<file path="src/rtl/gain_control_panel.sv">
// ---------------------------------------------------------------------------
// gain_control_panel
//
// This is the front end for the 8-band equalizer's push-buttons. It takes three
// raw buttons (up, down, next-band) and passes each one through a two-flop
// synchronizer and a debouncer. The debounced levels then drive:
//   - the band selector, and
//   - the up/down strobe generator.
// The up/down strobes are one-hot, single-cycle pulses. They are gated so the
// gain of the selected band stays within 0..3. A shadow copy of every band's
// gain is kept here so the display logic can read it.
//
// Optional feature macro: GAIN_CTRL_AUTOREPEAT_EN
//   defined   : a held up/down button auto-repeats. The first repeat comes
//               REPEAT_DELAY cycles after the first strobe. Later repeats are
//               spaced REPEAT_PERIOD cycles apart.
//   undefined : each accepted press gives exactly one strobe, however long
//               the button is held.
//
// Ports:
//   clk         in   system clock
//   rst         in   asynchronous active-high reset
//   btn_up      in   raw up button, active-high
//   btn_down    in   raw down button, active-high
//   btn_next    in   raw next-band button, active-high
//   inc         out  one-hot increment strobe, bit b drives amplifier b
//   dec         out  one-hot decrement strobe, bit b drives amplifier b
//   band_sel    out  currently selected band
//   gain_shadow out  band b's gain factor in bits [2b+1:2b]
// ---------------------------------------------------------------------------
module gain_control_panel #(
    parameter int NUM_BANDS       = 8,
    parameter int DEFAULT_FACTOR  = 1,
    parameter int DEBOUNCE_CYCLES = 500000,
    parameter int REPEAT_DELAY    = 25000000,
    parameter int REPEAT_PERIOD   = 10000000,
    localparam int BW = (NUM_BANDS > 1) ? $clog2(NUM_BANDS) : 1
) (
    input  logic                   clk,
    input  logic                   rst,
    input  logic                   btn_up,
    input  logic                   btn_down,
    input  logic                   btn_next,
    output logic [NUM_BANDS-1:0]   inc,
    output logic [NUM_BANDS-1:0]   dec,
    output logic [BW-1:0]          band_sel,
    output logic [2*NUM_BANDS-1:0] gain_shadow
);

    localparam int DCW = $clog2(DEBOUNCE_CYCLES + 1);

    // Bit 0 = up, bit 1 = down, bit 2 = next
    logic [2:0]     w_raw;
    logic [2:0]     r_syncA;
    logic [2:0]     r_syncB;
    logic [2:0]     r_level;
    logic [2:0]     r_levelPrev;
    logic [2:0]     w_rise;
    logic [DCW-1:0] r_dbCount [3];

    logic [1:0]     r_gain [NUM_BANDS];
    logic [1:0]     w_curGain;
    logic           w_reqUp;
    logic           w_reqDown;
    logic           w_issueUp;
    logic           w_issueDown;

    assign w_raw  = {btn_next, btn_down, btn_up};
    assign w_rise = r_level & ~r_levelPrev;

    // Two-flop synchronizer for the asynchronous buttons. Also keeps a
    // one-cycle-delayed copy of the accepted levels so rising edges can be
    // detected.
    always_ff @(posedge clk or posedge rst) begin
        if (rst) begin
            r_syncA     <= '0;
            r_syncB     <= '0;
            r_levelPrev <= '0;
        end else begin
            r_syncA     <= w_raw;
            r_syncB     <= r_syncA;
            r_levelPrev <= r_level;
        end
    end

    // Debouncer. While the synchronized sample disagrees with the accepted
    // level, a counter runs. The count starts again whenever they agree. The
    // level flips only when the count reaches DEBOUNCE_CYCLES, so a change is
    // accepted only after enough consecutive stable samples.
    always_ff @(posedge clk or posedge rst) begin
        if (rst) begin
            r_level <= '0;
            for (int i = 0; i < 3; i++) begin
                r_dbCount[i] <= '0;
            end
        end else begin
            for (int i = 0; i < 3; i++) begin
                if (r_syncB[i] == r_level[i]) begin
                    r_dbCount[i] <= '0;
                end else if (r_dbCount[i] == DCW'(DEBOUNCE_CYCLES)) begin
                    r_level[i]   <= r_syncB[i];
                    r_dbCount[i] <= '0;
                end else begin
                    r_dbCount[i] <= r_dbCount[i] + DCW'(1);
                end
            end
        end
    end

    // Band selector. It steps once per accepted next-band press and wraps
    // around to band 0 after the last band.
    always_ff @(posedge clk or posedge rst) begin
        if (rst) begin
            band_sel <= '0;
        end else if (w_rise[2]) begin
            if (band_sel == BW'(NUM_BANDS - 1)) begin
                band_sel <= '0;
            end else begin
                band_sel <= band_sel + BW'(1);
            end
        end
    end

`ifdef GAIN_CTRL_AUTOREPEAT_EN
    localparam int TMAX = (REPEAT_DELAY > REPEAT_PERIOD) ? REPEAT_DELAY : REPEAT_PERIOD;
    localparam int TW   = $clog2(TMAX + 1);

    typedef enum logic [1:0] {
        S_IDLE,
        S_WAIT,
        S_REPEAT
    } state_t;

    state_t         r_state;
    state_t         w_stateNext;
    logic [TW-1:0]  r_timer;
    logic [TW-1:0]  w_timerNext;
    logic           r_dirDown;
    logic           w_dirNext;
    logic           w_activeLevel;

    assign w_activeLevel = r_dirDown ? r_level[1] : r_level[0];

    // Auto-repeat state, hold timer and latched direction. The timer counts
    // the cycles since the last strobe request. It keeps running even when a
    // strobe is suppressed at the gain limit.
    always_ff @(posedge clk or posedge rst) begin
        if (rst) begin
            r_state   <= S_IDLE;
            r_timer   <= '0;
            r_dirDown <= 1'b0;
        end else begin
            r_state   <= w_stateNext;
            r_timer   <= w_timerNext;
            r_dirDown <= w_dirNext;
        end
    end

    // Next-state and strobe-request logic.
    // In IDLE, a rising edge on one button starts a hold, but only if the
    // other button is not also accepted high. Once a hold has started, only
    // releasing the latched button ends it; the other button is ignored.
    always_comb begin
        w_stateNext = r_state;
        w_timerNext = r_timer;
        w_dirNext   = r_dirDown;
        w_reqUp     = 1'b0;
        w_reqDown   = 1'b0;
        case (r_state)
            S_IDLE: begin
                w_timerNext = '0;
                if (w_rise[0] && !r_level[1]) begin
                    w_reqUp     = 1'b1;
                    w_dirNext   = 1'b0;
                    w_stateNext = S_WAIT;
                end else if (w_rise[1] && !r_level[0]) begin
                    w_reqDown   = 1'b1;
                    w_dirNext   = 1'b1;
                    w_stateNext = S_WAIT;
                end
            end
            S_WAIT, S_REPEAT: begin
                if (!w_activeLevel) begin
                    w_stateNext = S_IDLE;
                    w_timerNext = '0;
                end else if (((r_state == S_WAIT) && (r_timer == TW'(REPEAT_DELAY - 1))) ||
                             ((r_state == S_REPEAT) && (r_timer == TW'(REPEAT_PERIOD - 1)))) begin
                    w_reqUp     = !r_dirDown;
                    w_reqDown   = r_dirDown;
                    w_stateNext = S_REPEAT;
                    w_timerNext = '0;
                end else begin
                    w_timerNext = r_timer + TW'(1);
                end
            end
            default: begin
                w_stateNext = S_IDLE;
                w_timerNext = '0;
            end
        endcase
    end
`else
    // Without auto-repeat the repeat timing parameters have no effect; this
    // empty block only keeps them referenced.
    if (REPEAT_DELAY > 0 && REPEAT_PERIOD > 0) begin : g_repeatUnused
    end

    // One strobe request per accepted press. Pressing both buttons together
    // requests nothing.
    always_comb begin
        w_reqUp   = w_rise[0] && !r_level[1];
        w_reqDown = w_rise[1] && !r_level[0];
    end
`endif

    assign w_curGain   = r_gain[band_sel];
    assign w_issueUp   = w_reqUp && (w_curGain != 2'd3);
    assign w_issueDown = w_reqDown && (w_curGain != 2'd0);

    // Strobe outputs and the shadow gains. A strobe that is issued moves the
    // selected band's shadow by one step on the same edge that registers
    // the strobe, so the shadow and the amplifier never disagree.
    always_ff @(posedge clk or posedge rst) begin
        if (rst) begin
            inc <= '0;
            dec <= '0;
            for (int b = 0; b < NUM_BANDS; b++) begin
                r_gain[b] <= 2'(DEFAULT_FACTOR);
            end
        end else begin
            inc <= '0;
            dec <= '0;
            if (w_issueUp) begin
                inc              <= NUM_BANDS'(1) << band_sel;
                r_gain[band_sel] <= w_curGain + 2'd1;
            end else if (w_issueDown) begin
                dec              <= NUM_BANDS'(1) << band_sel;
                r_gain[band_sel] <= w_curGain - 2'd1;
            end
        end
    end

    // Flatten the shadow gains onto the display bus.
    always_comb begin
        gain_shadow = '0;
        for (int b = 0; b < NUM_BANDS; b++) begin
            gain_shadow[2*b +: 2] = r_gain[b];
        end
    end

endmodule

</file>
<file path="config.mk">
export PLATFORM = ihp-sg13g2
export DESIGN_NAME = gain_control_panel
export DESIGN_NICKNAME = d
export VERILOG_FILES = /design/src/rtl/gain_control_panel.sv
export SDC_FILE = /design/constraint.sdc
export NUM_CORES = 1
export LEC_CHECK = 0
export BUFFER_PORTS_ARGS = -buffer_cell sg13g2_buf_2
export CAP_MARGIN = 20
export CORE_MARGIN = 22
export CORE_UTILIZATION = 35
export CTS_BUF_LIST = sg13g2_buf_16
export DETAILED_ROUTE_END_ITERATION = 7
export HOLD_SLACK_MARGIN = 0.1
export SLEW_MARGIN = 25
export SYNTH_ARGS = -nofsm -noshare
export SYNTH_HDL_FRONTEND = slang
export SYNTH_SLANG_ARGS = --single-unit
</file>
<file path="constraint.sdc">
create_clock -name clk -period 2 [get_ports clk]
set_input_delay 0.1 -clock clk [delete_from_list [all_inputs] [get_ports clk]]
set_output_delay 0.1 -clock clk [all_outputs]
set_load 0.02 [all_outputs]
</file>
==> report_table.html, run 1 <==
<table>
<tr><th>Metric</th><th>Value</th></tr>
<tr><th colspan="2">Clock tree</th></tr>
<tr><td>Max Root-Sink Buffers</td><td>2</td></tr>
<tr><td>Number of levels the H-tree was split into</td><td>4</td></tr>
<tr><td>Clock-pin slew on the worst setup and hold paths</td><td>roughly 30 ps</td></tr>
<tr><td>CTS tree</td><td>done</td></tr>
<tr><td>Insertion delay to the later sink of the worst-skew pair</td><td>between 200 and 250 ps</td></tr>
<tr><td>Sinks on the clock net</td><td>104</td></tr>
<tr><td>Root buffer selected by CTS</td><td>sg13g2_buf_16</td></tr>
<tr><td>Total clock buffers created by CTS</td><td>17</td></tr>
<tr><th colspan="2">Final layout</th></tr>
<tr><td>Share of post-route cells with drive strength above 1</td><td>11.7%</td></tr>
<tr><td>Number of diodes</td><td>0</td></tr>
<tr><td>Non-filler cells in the finished layout</td><td>547</td></tr>
<tr><td>Most frequent cells in the layout</td><td>104 x sg13g2_dfrbpq_1, 95 x sg13g2_nor2_1, 45 x sg13g2_xnor2_1</td></tr>
<tr><td>Final cell area excluding filler cells</td><td>10100 sq um</td></tr>
<tr><td>Area added between synthesis and finish</td><td>11.9%</td></tr>
<tr><td>Post-layout nets</td><td>546</td></tr>
<tr><td>Most common cell after layout, fill and taps aside</td><td>sg13g2_dfrbpq_1</td></tr>
<tr><td>Filler Cell Count</td><td>about 1500</td></tr>
<tr><th colspan="2">Drt</th></tr>
<tr><td>Number of nets with antenna violations after detailed routing</td><td>0</td></tr>
<tr><td>Vias after detailed routing</td><td>roughly 3400</td></tr>
<tr><td>Routed via count divided by cell count</td><td>6.17</td></tr>
<tr><td>Total wire length after detailed routing</td><td>13400 um</td></tr>
<tr><td>Initial detailed-routing violation count</td><td>133</td></tr>
<tr><td>Residual DRC count</td><td>0</td></tr>
<tr><td>Number of search-and-repair iterations in the first detailed-routing pass</td><td>4</td></tr>
<tr><td>Routed wire per std cell</td><td>24.5 um</td></tr>
<tr><th colspan="2">Synthesis</th></tr>
<tr><td>Number of nets in the synthesized netlist</td><td>487</td></tr>
<tr><td>Number of warnings issued by yosys</td><td>1</td></tr>
<tr><td>Seq/Total Area, Yosys</td><td>56.6%</td></tr>
<tr><td>Seq cells post-synth</td><td>104</td></tr>
<tr><td>Post-synthesis cell count</td><td>482</td></tr>
<tr><td>Predominant post-synthesis flop cell</td><td>sg13g2_dfrbpq_1</td></tr>
<tr><td>Mapped cell area</td><td>9000 sq um</td></tr>
<tr><td>Number of unique standard cell types used by synthesis</td><td>33</td></tr>
<tr><td>Mean cell area of the mapped netlist</td><td>18.7 sq um</td></tr>
<tr><th colspan="2">GRT</th></tr>
<tr><td>Global route total overflow</td><td>0</td></tr>
<tr><td>Total Routing Usage GR</td><td>under 10%</td></tr>
<tr><td>Vias in the first global route</td><td>3399</td></tr>
<tr><td>Wire length of the first global-routing pass</td><td>21700 um</td></tr>
<tr><td>Antenna violations before repair</td><td>0</td></tr>
<tr><td>Maximum number of pins on one net before global-route repair</td><td>17</td></tr>
<tr><th colspan="2">Floorplanning</th></tr>
<tr><td>Ports</td><td>40</td></tr>
<tr><td>Area of the placeable core</td><td>25500 sq um</td></tr>
<tr><td>Width of the die</td><td>204 um</td></tr>
<tr><td>Full die area</td><td>41800 sq um</td></tr>
<tr><td># Taps</td><td>0</td></tr>
<tr><td>Vertical die dimension</td><td>approximately 200 um</td></tr>
<tr><td>Number of cell rows</td><td>42</td></tr>
<tr><td>Effective utilization at floorplan</td><td>35.4%</td></tr>
<tr><th colspan="2">Setup path</th></tr>
<tr><td>Crit path buf inv count</td><td>2</td></tr>
<tr><td>Crit Path Class</td><td>reg -&gt; reg</td></tr>
<tr><td>Critical Path End Type</td><td>flip-flop</td></tr>
<tr><td>Number of gates on the worst path with buffers counted</td><td>7</td></tr>
<tr><td>Cell with the most instances on the worst path</td><td>sg13g2_buf_1</td></tr>
<tr><td>Critical path cell sequence</td><td>buf_1, mux4_1, mux2_2, nand2b_1, buf_1, a22oi_1, mux2_1</td></tr>
<tr><td>Critical R2R Capture</td><td>gain_shadow[6]$_DFFE_PP1P_</td></tr>
<tr><td>Required arrival time at the worst endpoint</td><td>2100 ps</td></tr>
<tr><td>Register-to-register setup slack</td><td>a little over 400 ps</td></tr>
<tr><td>Data arrival, critical path</td><td>roughly 1700 ps</td></tr>
<tr><td>Origin of the worst setup path</td><td>band_sel[1]$_DFFE_PP0P_</td></tr>
<tr><td>Crit path launch type</td><td>flip-flop</td></tr>
<tr><td>Largest driver fanout on the critical path</td><td>8</td></tr>
<tr><td>Critical path's largest stage delay</td><td>280 ps</td></tr>
<tr><td>Kind of cell with the highest combined delay on the critical path</td><td>multiplexers</td></tr>
<tr><td>Logic depth of the worst register-to-register path</td><td>7</td></tr>
<tr><td>Capture point of the critical path</td><td>gain_shadow[6]$_DFFE_PP1P_</td></tr>
<tr><td>Launch point of the worst reg-to-reg path</td><td>band_sel[1]$_DFFE_PP0P_</td></tr>
<tr><td>Cell with the largest stage delay on the worst path</td><td>sg13g2_dfrbpq_1</td></tr>
<tr><th colspan="2">Power</th></tr>
<tr><td>Switching Share</td><td>13.9%</td></tr>
<tr><td>Overall power of the completed layout</td><td>approximately 0.0048 W</td></tr>
<tr><td>Cell internal pwr</td><td>approximately 0.004 W</td></tr>
<tr><td>Leakage Power</td><td>1020 nW</td></tr>
<tr><td>Maximum ir drop on the vdd rail</td><td>0.00821 V</td></tr>
<tr><td>Clock group share of total power</td><td>38.7%</td></tr>
<tr><td>Part of the power in combinational logic</td><td>under 10%</td></tr>
<tr><td>P per Cell Area</td><td>472 nW/um^2</td></tr>
<tr><td>Switching power of the nets</td><td>roughly 0.00066 W</td></tr>
<tr><td>Sequential cell fraction of total power</td><td>59.9%</td></tr>
<tr><th colspan="2">Timing</th></tr>
<tr><td>Share of the cycle needed by the critical path after routing</td><td>79.2%</td></tr>
<tr><td>Largest clock skew in the final design</td><td>around 14 ps</td></tr>
<tr><td>Highest attainable clock frequency</td><td>631 MHz</td></tr>
<tr><td>Max-slew headroom at the worst pin</td><td>a little under nine tenths</td></tr>
<tr><td>Min cycle time layout</td><td>1580 ps</td></tr>
<tr><td>Final hold slack</td><td>191 ps</td></tr>
<tr><td>Max-fanout violation count</td><td>1</td></tr>
<tr><td>RSZ-0062 raised after global routing</td><td>false</td></tr>
<tr><td>Worst Max-Slew Pin Slew</td><td>375 ps</td></tr>
<tr><td>Max-slew violations</td><td>0</td></tr>
<tr><td>Post-route setup TNS</td><td>0 ps</td></tr>
<tr><td>Final-report hold violation count</td><td>0</td></tr>
<tr><td>Final setup violation count</td><td>0</td></tr>
<tr><th colspan="2">Run</th></tr>
<tr><td># Max-Cap Violations</td><td>0</td></tr>
<tr><th colspan="2">Place</th></tr>
<tr><td>Total of buffers placed on input and output ports</td><td>39</td></tr>
<tr><td>Placed cell areas</td><td>around 9000 sq um</td></tr>
<tr><td>Final GP Congestion</td><td>0.540</td></tr>
<tr><td>Hpwl dp</td><td>9980 um</td></tr>
<tr><td>Placed Cells</td><td>slightly above 500</td></tr>
<tr><th colspan="2">Status</th></tr>
<tr><td>Run status</td><td>complete, but fails checks</td></tr>
<tr><td>Failing checks</td><td>max-fanout violations</td></tr>
<tr><th colspan="2">Worst hold path</th></tr>
<tr><td>Worst min-delay path category</td><td>reg -&gt; reg</td></tr>
</table>
## power groups by stage
stage	logic, W	clock network, W	registers [W]
finish	0.0000688	0.00184	0.00285
global route	0.0000775	0.00194	0.00285
CTS	0.0000710	0.00187	0.00285
detailed placement	0.0000668	0	0.00287
global placement	0.0000649	0	0.00287
floorplan	0.0000537	0	0.00287
## synthesized netlist by cell type (6+ instances only)
| cell type | n | area [sq um] |
|---|---|---|
| sg13g2_nand3_1 | 17 | 154 |
| sg13g2_dfrbpq_1 | 104 | 5090 |
| sg13g2_nand2_1 | 23 | 167 |
| sg13g2_buf_1 | 16 | 116 |
| sg13g2_nor3_1 | 8 | 72.6 |
| sg13g2_xnor2_1 | 45 | 653 |
| sg13g2_nor4_1 | 7 | 76.2 |
| sg13g2_o21ai_1 | 13 | 118 |
| sg13g2_and2_1 | 13 | 118 |
| sg13g2_nand4_1 | 11 | 120 |
| sg13g2_inv_1 | 28 | 152 |
| sg13g2_buf_4 | 6 | 87.1 |
| sg13g2_nand2b_1 | 6 | 54.4 |
| sg13g2_or4_1 | 6 | 87.1 |
| sg13g2_xor2_1 | 18 | 261 |
| sg13g2_nor2_1 | 95 | 689 |
| sg13g2_and4_1 | 7 | 102 |
| sg13g2_a22oi_1 | 17 | 184 |
## registers in the layout, indices dropped and copies added (netlist names), 8 cells and up
name         cells
r_dbCount       57
gain_shadow     16
dec              8
inc              8
## worst min-delay path by stage
stage                     slack [ps]                 start  cells after the start                   end
after floorplan                  130                btn_up                      0  r_syncA[0]$_DFF_PP0_
after global placement           180  r_syncA[0]$_DFF_PP0_                      0  r_syncB[0]$_DFF_PP0_
after detailed placement         180  r_syncA[1]$_DFF_PP0_                      0  r_syncB[1]$_DFF_PP0_
after CTS                        190  r_syncA[2]$_DFF_PP0_                      0  r_syncB[2]$_DFF_PP0_
after global routing             190  r_syncA[1]$_DFF_PP0_                      0  r_syncB[1]$_DFF_PP0_
final                            190  r_syncA[1]$_DFF_PP0_                      0  r_syncB[1]$_DFF_PP0_
## repair_timing
action	4_1_cts	5_1_grt
gates resized for setup	0	0
setup buffers	0	0
endpoints found under the hold margin	3	0
hold buffers	3	0
## metrics by stage
stage / worst slack [ps] / utilization, %
after floorplan: 711 / -
after global placement: 481 / 36.2
after detailed placement: 432 / 36.2
after CTS: 430 / 39.6
after global routing: 362 / 39.6
final: 416 / 39.6
## layer usage
| metal | GRT usage [%] | routed length [um] | up-vias |
|---|---|---|---|
| Metal5 | 0 | 0 | - |
| Metal1 | - | - | 1808 |
| Metal2 | 11.1 | 7240 | 1523 |
| Metal4 | 0.0213 | 191 | 0 |
| Metal3 | 7.07 | 5980 | 46 |
## cell families (layout without fill, tap and decap cells)
kind of cell / count (synthesis) / count (layout) / share of synthesized area, %
AO/OA/AOI/OAI: 35 / 35 / 3.90
XOR/XNOR: 63 / 63 / 10.2
buffers and inverters: 60 / 125 / 5.76
flip-flops: 104 / 104 / 56.6
multiplexers: 10 / 10 / 2.92
AND/OR/NAND/NOR: 210 / 210 / 20.7
## worst reg2reg max path, delay by kind of cell, from the launching register on
kind / cells / stage delay (ps)
mux: 3 / 600
compound gates: 1 / 120
flops: 1 / 280
simple gates: 1 / 120
buf+inv: 2 / 350
## area by class of cell
| cell class | count | area (sq um) | area share, % |
|---|---|---|---|
| sequential | 104 | 5090 | 50.6 |
| multi-input combinational | 318 | 3390 | 33.7 |
| clock buffer | 17 | 771 | 7.65 |
| timing repair buffer | 72 | 621 | 6.16 |
| inverter | 28 | 154 | 1.53 |
| clock inverter | 8 | 43.5 | 0.432 |
Note: power is estimated with default switching activity, not from simulation.
==> run 2: changes to the inputs <==
==> constraint.sdc (replaced) <==
create_clock -name clk -period 1.51 [get_ports clk]
set_input_delay 0.0755 -clock clk [delete_from_list [all_inputs] [get_ports clk]]
set_output_delay 0.0755 -clock clk [all_outputs]
set_load 0.02 [all_outputs]
==> run 2 against run 1 <==
The run still ends with max-fanout violations unresolved. Sequential power is 33% higher. Sequential share of layout area is 0.35 points lower. Non-clock buffer count is 7 higher. Critical path depth is 1 lower. Global-route usage is 0.13 points higher. Clock skew is 9.1 ps lower. Design area is 0.70% higher. Combinational power is 35% higher. Die area stayed put. Clock-buffer cell count stayed put.
==> report_table.html, run 2 (synthesis results as in run 1) <==
<table>
<tr><th>Metric</th><th>Value</th></tr>
<tr><th colspan="2">Run</th></tr>
<tr><td># Max-Cap Violations</td><td>0</td></tr>
<tr><th colspan="2">GRT</th></tr>
<tr><td>Global route total overflow</td><td>0</td></tr>
<tr><td>Vias in the first global route</td><td>around 3500</td></tr>
<tr><td>Total Routing Usage GR</td><td>4.56%</td></tr>
<tr><td>Wire length of the first global-routing pass</td><td>roughly 22000 um</td></tr>
<tr><td>Antenna violations before repair</td><td>0</td></tr>
<tr><td>Maximum number of pins on one net before global-route repair</td><td>17</td></tr>
<tr><th colspan="2">Timing</th></tr>
<tr><td>Post-route setup TNS</td><td>0 ps</td></tr>
<tr><td>Worst Max-Slew Pin Slew</td><td>366 ps</td></tr>
<tr><td>Final setup violation count</td><td>0</td></tr>
<tr><td>Largest clock skew in the final design</td><td>about 4.5 ps</td></tr>
<tr><td>Highest attainable clock frequency</td><td>around 700 MHz</td></tr>
<tr><td>Share of the cycle needed by the critical path after routing</td><td>a little over nine tenths</td></tr>
<tr><td>Max-slew headroom at the worst pin</td><td>85.4%</td></tr>
<tr><td>Min cycle time layout</td><td>1430 ps</td></tr>
<tr><td>Max-slew violations</td><td>0</td></tr>
<tr><td>Final-report hold violation count</td><td>0</td></tr>
<tr><td>RSZ-0062 raised after global routing</td><td>false</td></tr>
<tr><td>Max-fanout violation count</td><td>1</td></tr>
<tr><th colspan="2">Setup path</th></tr>
<tr><td>Launch point of the worst reg-to-reg path</td><td>band_sel[0]$_DFFE_PP0P_</td></tr>
<tr><td>Critical path cell sequence</td><td>mux4_1, mux2_2, nand2b_1, buf_1, a22oi_1, xnor2_1</td></tr>
<tr><td>Kind of cell with the highest combined delay on the critical path</td><td>multiplexers</td></tr>
<tr><td>Register-to-register setup slack</td><td>80 ps</td></tr>
<tr><td>Crit Path Class</td><td>reg -&gt; reg</td></tr>
<tr><td>Crit path buf inv count</td><td>1</td></tr>
<tr><td>Critical R2R Capture</td><td>gain_shadow[8]$_DFFE_PP1P_</td></tr>
<tr><td>Crit path launch type</td><td>flip-flop</td></tr>
<tr><td>Logic depth of the worst register-to-register path</td><td>6</td></tr>
<tr><td>Largest driver fanout on the critical path</td><td>7</td></tr>
<tr><td>Data arrival, critical path</td><td>between 1500 and 2000 ps</td></tr>
<tr><td>Required arrival time at the worst endpoint</td><td>1600 ps</td></tr>
<tr><td>Critical path's largest stage delay</td><td>300 ps</td></tr>
<tr><td>Cell with the largest stage delay on the worst path</td><td>sg13g2_dfrbpq_1</td></tr>
<tr><td>Critical Path End Type</td><td>flip-flop</td></tr>
<tr><th colspan="2">Floorplanning</th></tr>
<tr><td>Area of the placeable core</td><td>25500 sq um</td></tr>
<tr><td>Effective utilization at floorplan</td><td>a little over a third</td></tr>
<tr><td># Taps</td><td>0</td></tr>
<tr><td>Ports</td><td>40</td></tr>
<tr><td>Width of the die</td><td>204 um</td></tr>
<tr><td>Vertical die dimension</td><td>204 um</td></tr>
<tr><td>Number of cell rows</td><td>42</td></tr>
<tr><td>Full die area</td><td>around 42000 sq um</td></tr>
<tr><th colspan="2">Clock tree</th></tr>
<tr><td>Clock-pin slew on the worst setup and hold paths</td><td>30 ps</td></tr>
<tr><td>Number of levels the H-tree was split into</td><td>4</td></tr>
<tr><td>Total clock buffers created by CTS</td><td>17</td></tr>
<tr><td>Number of setup buffers added after CTS</td><td>0</td></tr>
<tr><td>Root buffer selected by CTS</td><td>sg13g2_buf_16</td></tr>
<tr><td>Sinks on the clock net</td><td>~100</td></tr>
<tr><td>Insertion delay to the later sink of the worst-skew pair</td><td>210 ps</td></tr>
<tr><td>Max Root-Sink Buffers</td><td>2</td></tr>
<tr><td>CTS tree</td><td>done</td></tr>
<tr><th colspan="2">Drt</th></tr>
<tr><td>Initial detailed-routing violation count</td><td>around 170</td></tr>
<tr><td>Metal4 WL</td><td>269 um</td></tr>
<tr><td>Residual DRC count</td><td>0</td></tr>
<tr><td>Vias after detailed routing</td><td>3394</td></tr>
<tr><td>Number of nets with antenna violations after detailed routing</td><td>0</td></tr>
<tr><td>Metal3 wire len</td><td>5970 um</td></tr>
<tr><td>Routed via count divided by cell count</td><td>~6</td></tr>
<tr><td>Total routed wire length on the Metal2 layer</td><td>7500 um</td></tr>
<tr><td>Routed wire per std cell</td><td>24.8 um</td></tr>
<tr><td>Total wire length after detailed routing</td><td>roughly 14000 um</td></tr>
<tr><td>Number of search-and-repair iterations in the first detailed-routing pass</td><td>4</td></tr>
<tr><th colspan="2">Final layout</th></tr>
<tr><td>Area added between synthesis and finish</td><td>12.7%</td></tr>
<tr><td>Number of flip-flops under the largest register name</td><td>57</td></tr>
<tr><td>Register containing the most flip-flops in the final layout</td><td>r_dbCount</td></tr>
<tr><td>Most common cell after layout, fill and taps aside</td><td>sg13g2_dfrbpq_1</td></tr>
<tr><td>Number of diodes</td><td>0</td></tr>
<tr><td>Share of post-route cells with drive strength above 1</td><td>12.1%</td></tr>
<tr><td>Most frequent cells in the layout</td><td>104 x sg13g2_dfrbpq_1, 95 x sg13g2_nor2_1, 45 x sg13g2_xnor2_1</td></tr>
<tr><td>Non-filler cells in the finished layout</td><td>554</td></tr>
<tr><td>Post-layout nets</td><td>553</td></tr>
<tr><th colspan="2">Power</th></tr>
<tr><td>Leakage Power</td><td>1010 nW</td></tr>
<tr><td>Maximum ir drop on the vdd rail</td><td>0.0140 V</td></tr>
<tr><td>P per Cell Area</td><td>between 600 and 700 nW/um^2</td></tr>
<tr><td>Overall power of the completed layout</td><td>0.00631 W</td></tr>
<tr><th colspan="2">Status</th></tr>
<tr><td>Run status</td><td>complete, but fails checks</td></tr>
<tr><td>Failing checks</td><td>max-fanout violations</td></tr>
<tr><th colspan="2">Place</th></tr>
<tr><td>Total of buffers placed on input and output ports</td><td>39</td></tr>
<tr><td>Hpwl dp</td><td>around 10000 um</td></tr>
<tr><td>Final GP Congestion</td><td>roughly 0.54</td></tr>
<tr><td>Placed Cells</td><td>~530</td></tr>
<tr><th colspan="2">Worst hold path</th></tr>
<tr><td>Worst min-delay path category</td><td>in -&gt; async</td></tr>
</table>
-- run 2: through the flow --
| step | instance area [sq um] | util, % | hold slack, ps | setup WS (ps) |
|---|---|---|---|---|
| floorplan | 9010 | - | 108 | 221 |
| global placement | 9280 | 36.5 | 169 | 152 |
| detailed placement | 9280 | 36.5 | 169 | 92.2 |
| CTS | 10100 | 39.9 | 124 | 99.8 |
| global route | 10100 | 39.9 | 127 | 2.51 |
| finish | 10100 | 39.9 | 135 | 84.4 |
-- run 2: worst max path at each step --
| stage | startpoint | to | slack [ps] | depth (start not counted) |
|---|---|---|---|---|
| floorplan | band_sel[1]$_DFFE_PP0P_ | gain_shadow[10]$_DFFE_PP1P_ | 220 | 8 |
| global placement | band_sel[0]$_DFFE_PP0P_ | gain_shadow[14]$_DFFE_PP1P_ | 150 | 6 |
| detailed placement | band_sel[1]$_DFFE_PP0P_ | gain_shadow[0]$_DFFE_PP1P_ | 90 | 7 |
| CTS | band_sel[1]$_DFFE_PP0P_ | gain_shadow[0]$_DFFE_PP1P_ | 100 | 7 |
| global route | band_sel[1]$_DFFE_PP0P_ | gain_shadow[8]$_DFFE_PP1P_ | 3 | 7 |
| finish | band_sel[0]$_DFFE_PP0P_ | gain_shadow[8]$_DFFE_PP1P_ | 80 | 6 |
-- run 2: cell type report --
type | count | area (sq um)
timing repair buffer | 79 | 691
sequential | 104 | 5090
clock buffer | 17 | 771
multi-input combinational | 318 | 3390
inverter | 28 | 154
fill | 1530 | 15300
clock inverter | 8 | 43.5
-- run 2: what timing repair did --
action                     4_1_cts  5_1_grt
hold buffers                     3        0
resized for setup                0        0
setup endpoints to repair        0        0
hold endpoints to repair         3        0
-- run 2: worst register-to-register path, stage by stage, from the launching register on --
cell and delay [ps]:
sg13g2_dfrbpq_1 300, sg13g2_mux4_1 290, sg13g2_mux2_2 160, sg13g2_nand2b_1 190, sg13g2_buf_1 150, sg13g2_a22oi_1 110
sg13g2_xnor2_1 110
-- run 2: power breakdown --
group          internal (W)  switching (W)  total [W]
logic             0.0000327      0.0000600  0.0000928
clock network       0.00164       0.000801    0.00244
registers           0.00375      0.0000206    0.00378
total               0.00543       0.000881    0.00631
-- run 2: layer usage --
| metal | share of wire [%] | track usage, % |
|---|---|---|
| Metal5 | 0.12 | 0 |
| Metal2 | 54 | 11.8 |
| Metal3 | 43 | 6.92 |
| Metal4 | 2.0 | 0.0425 |
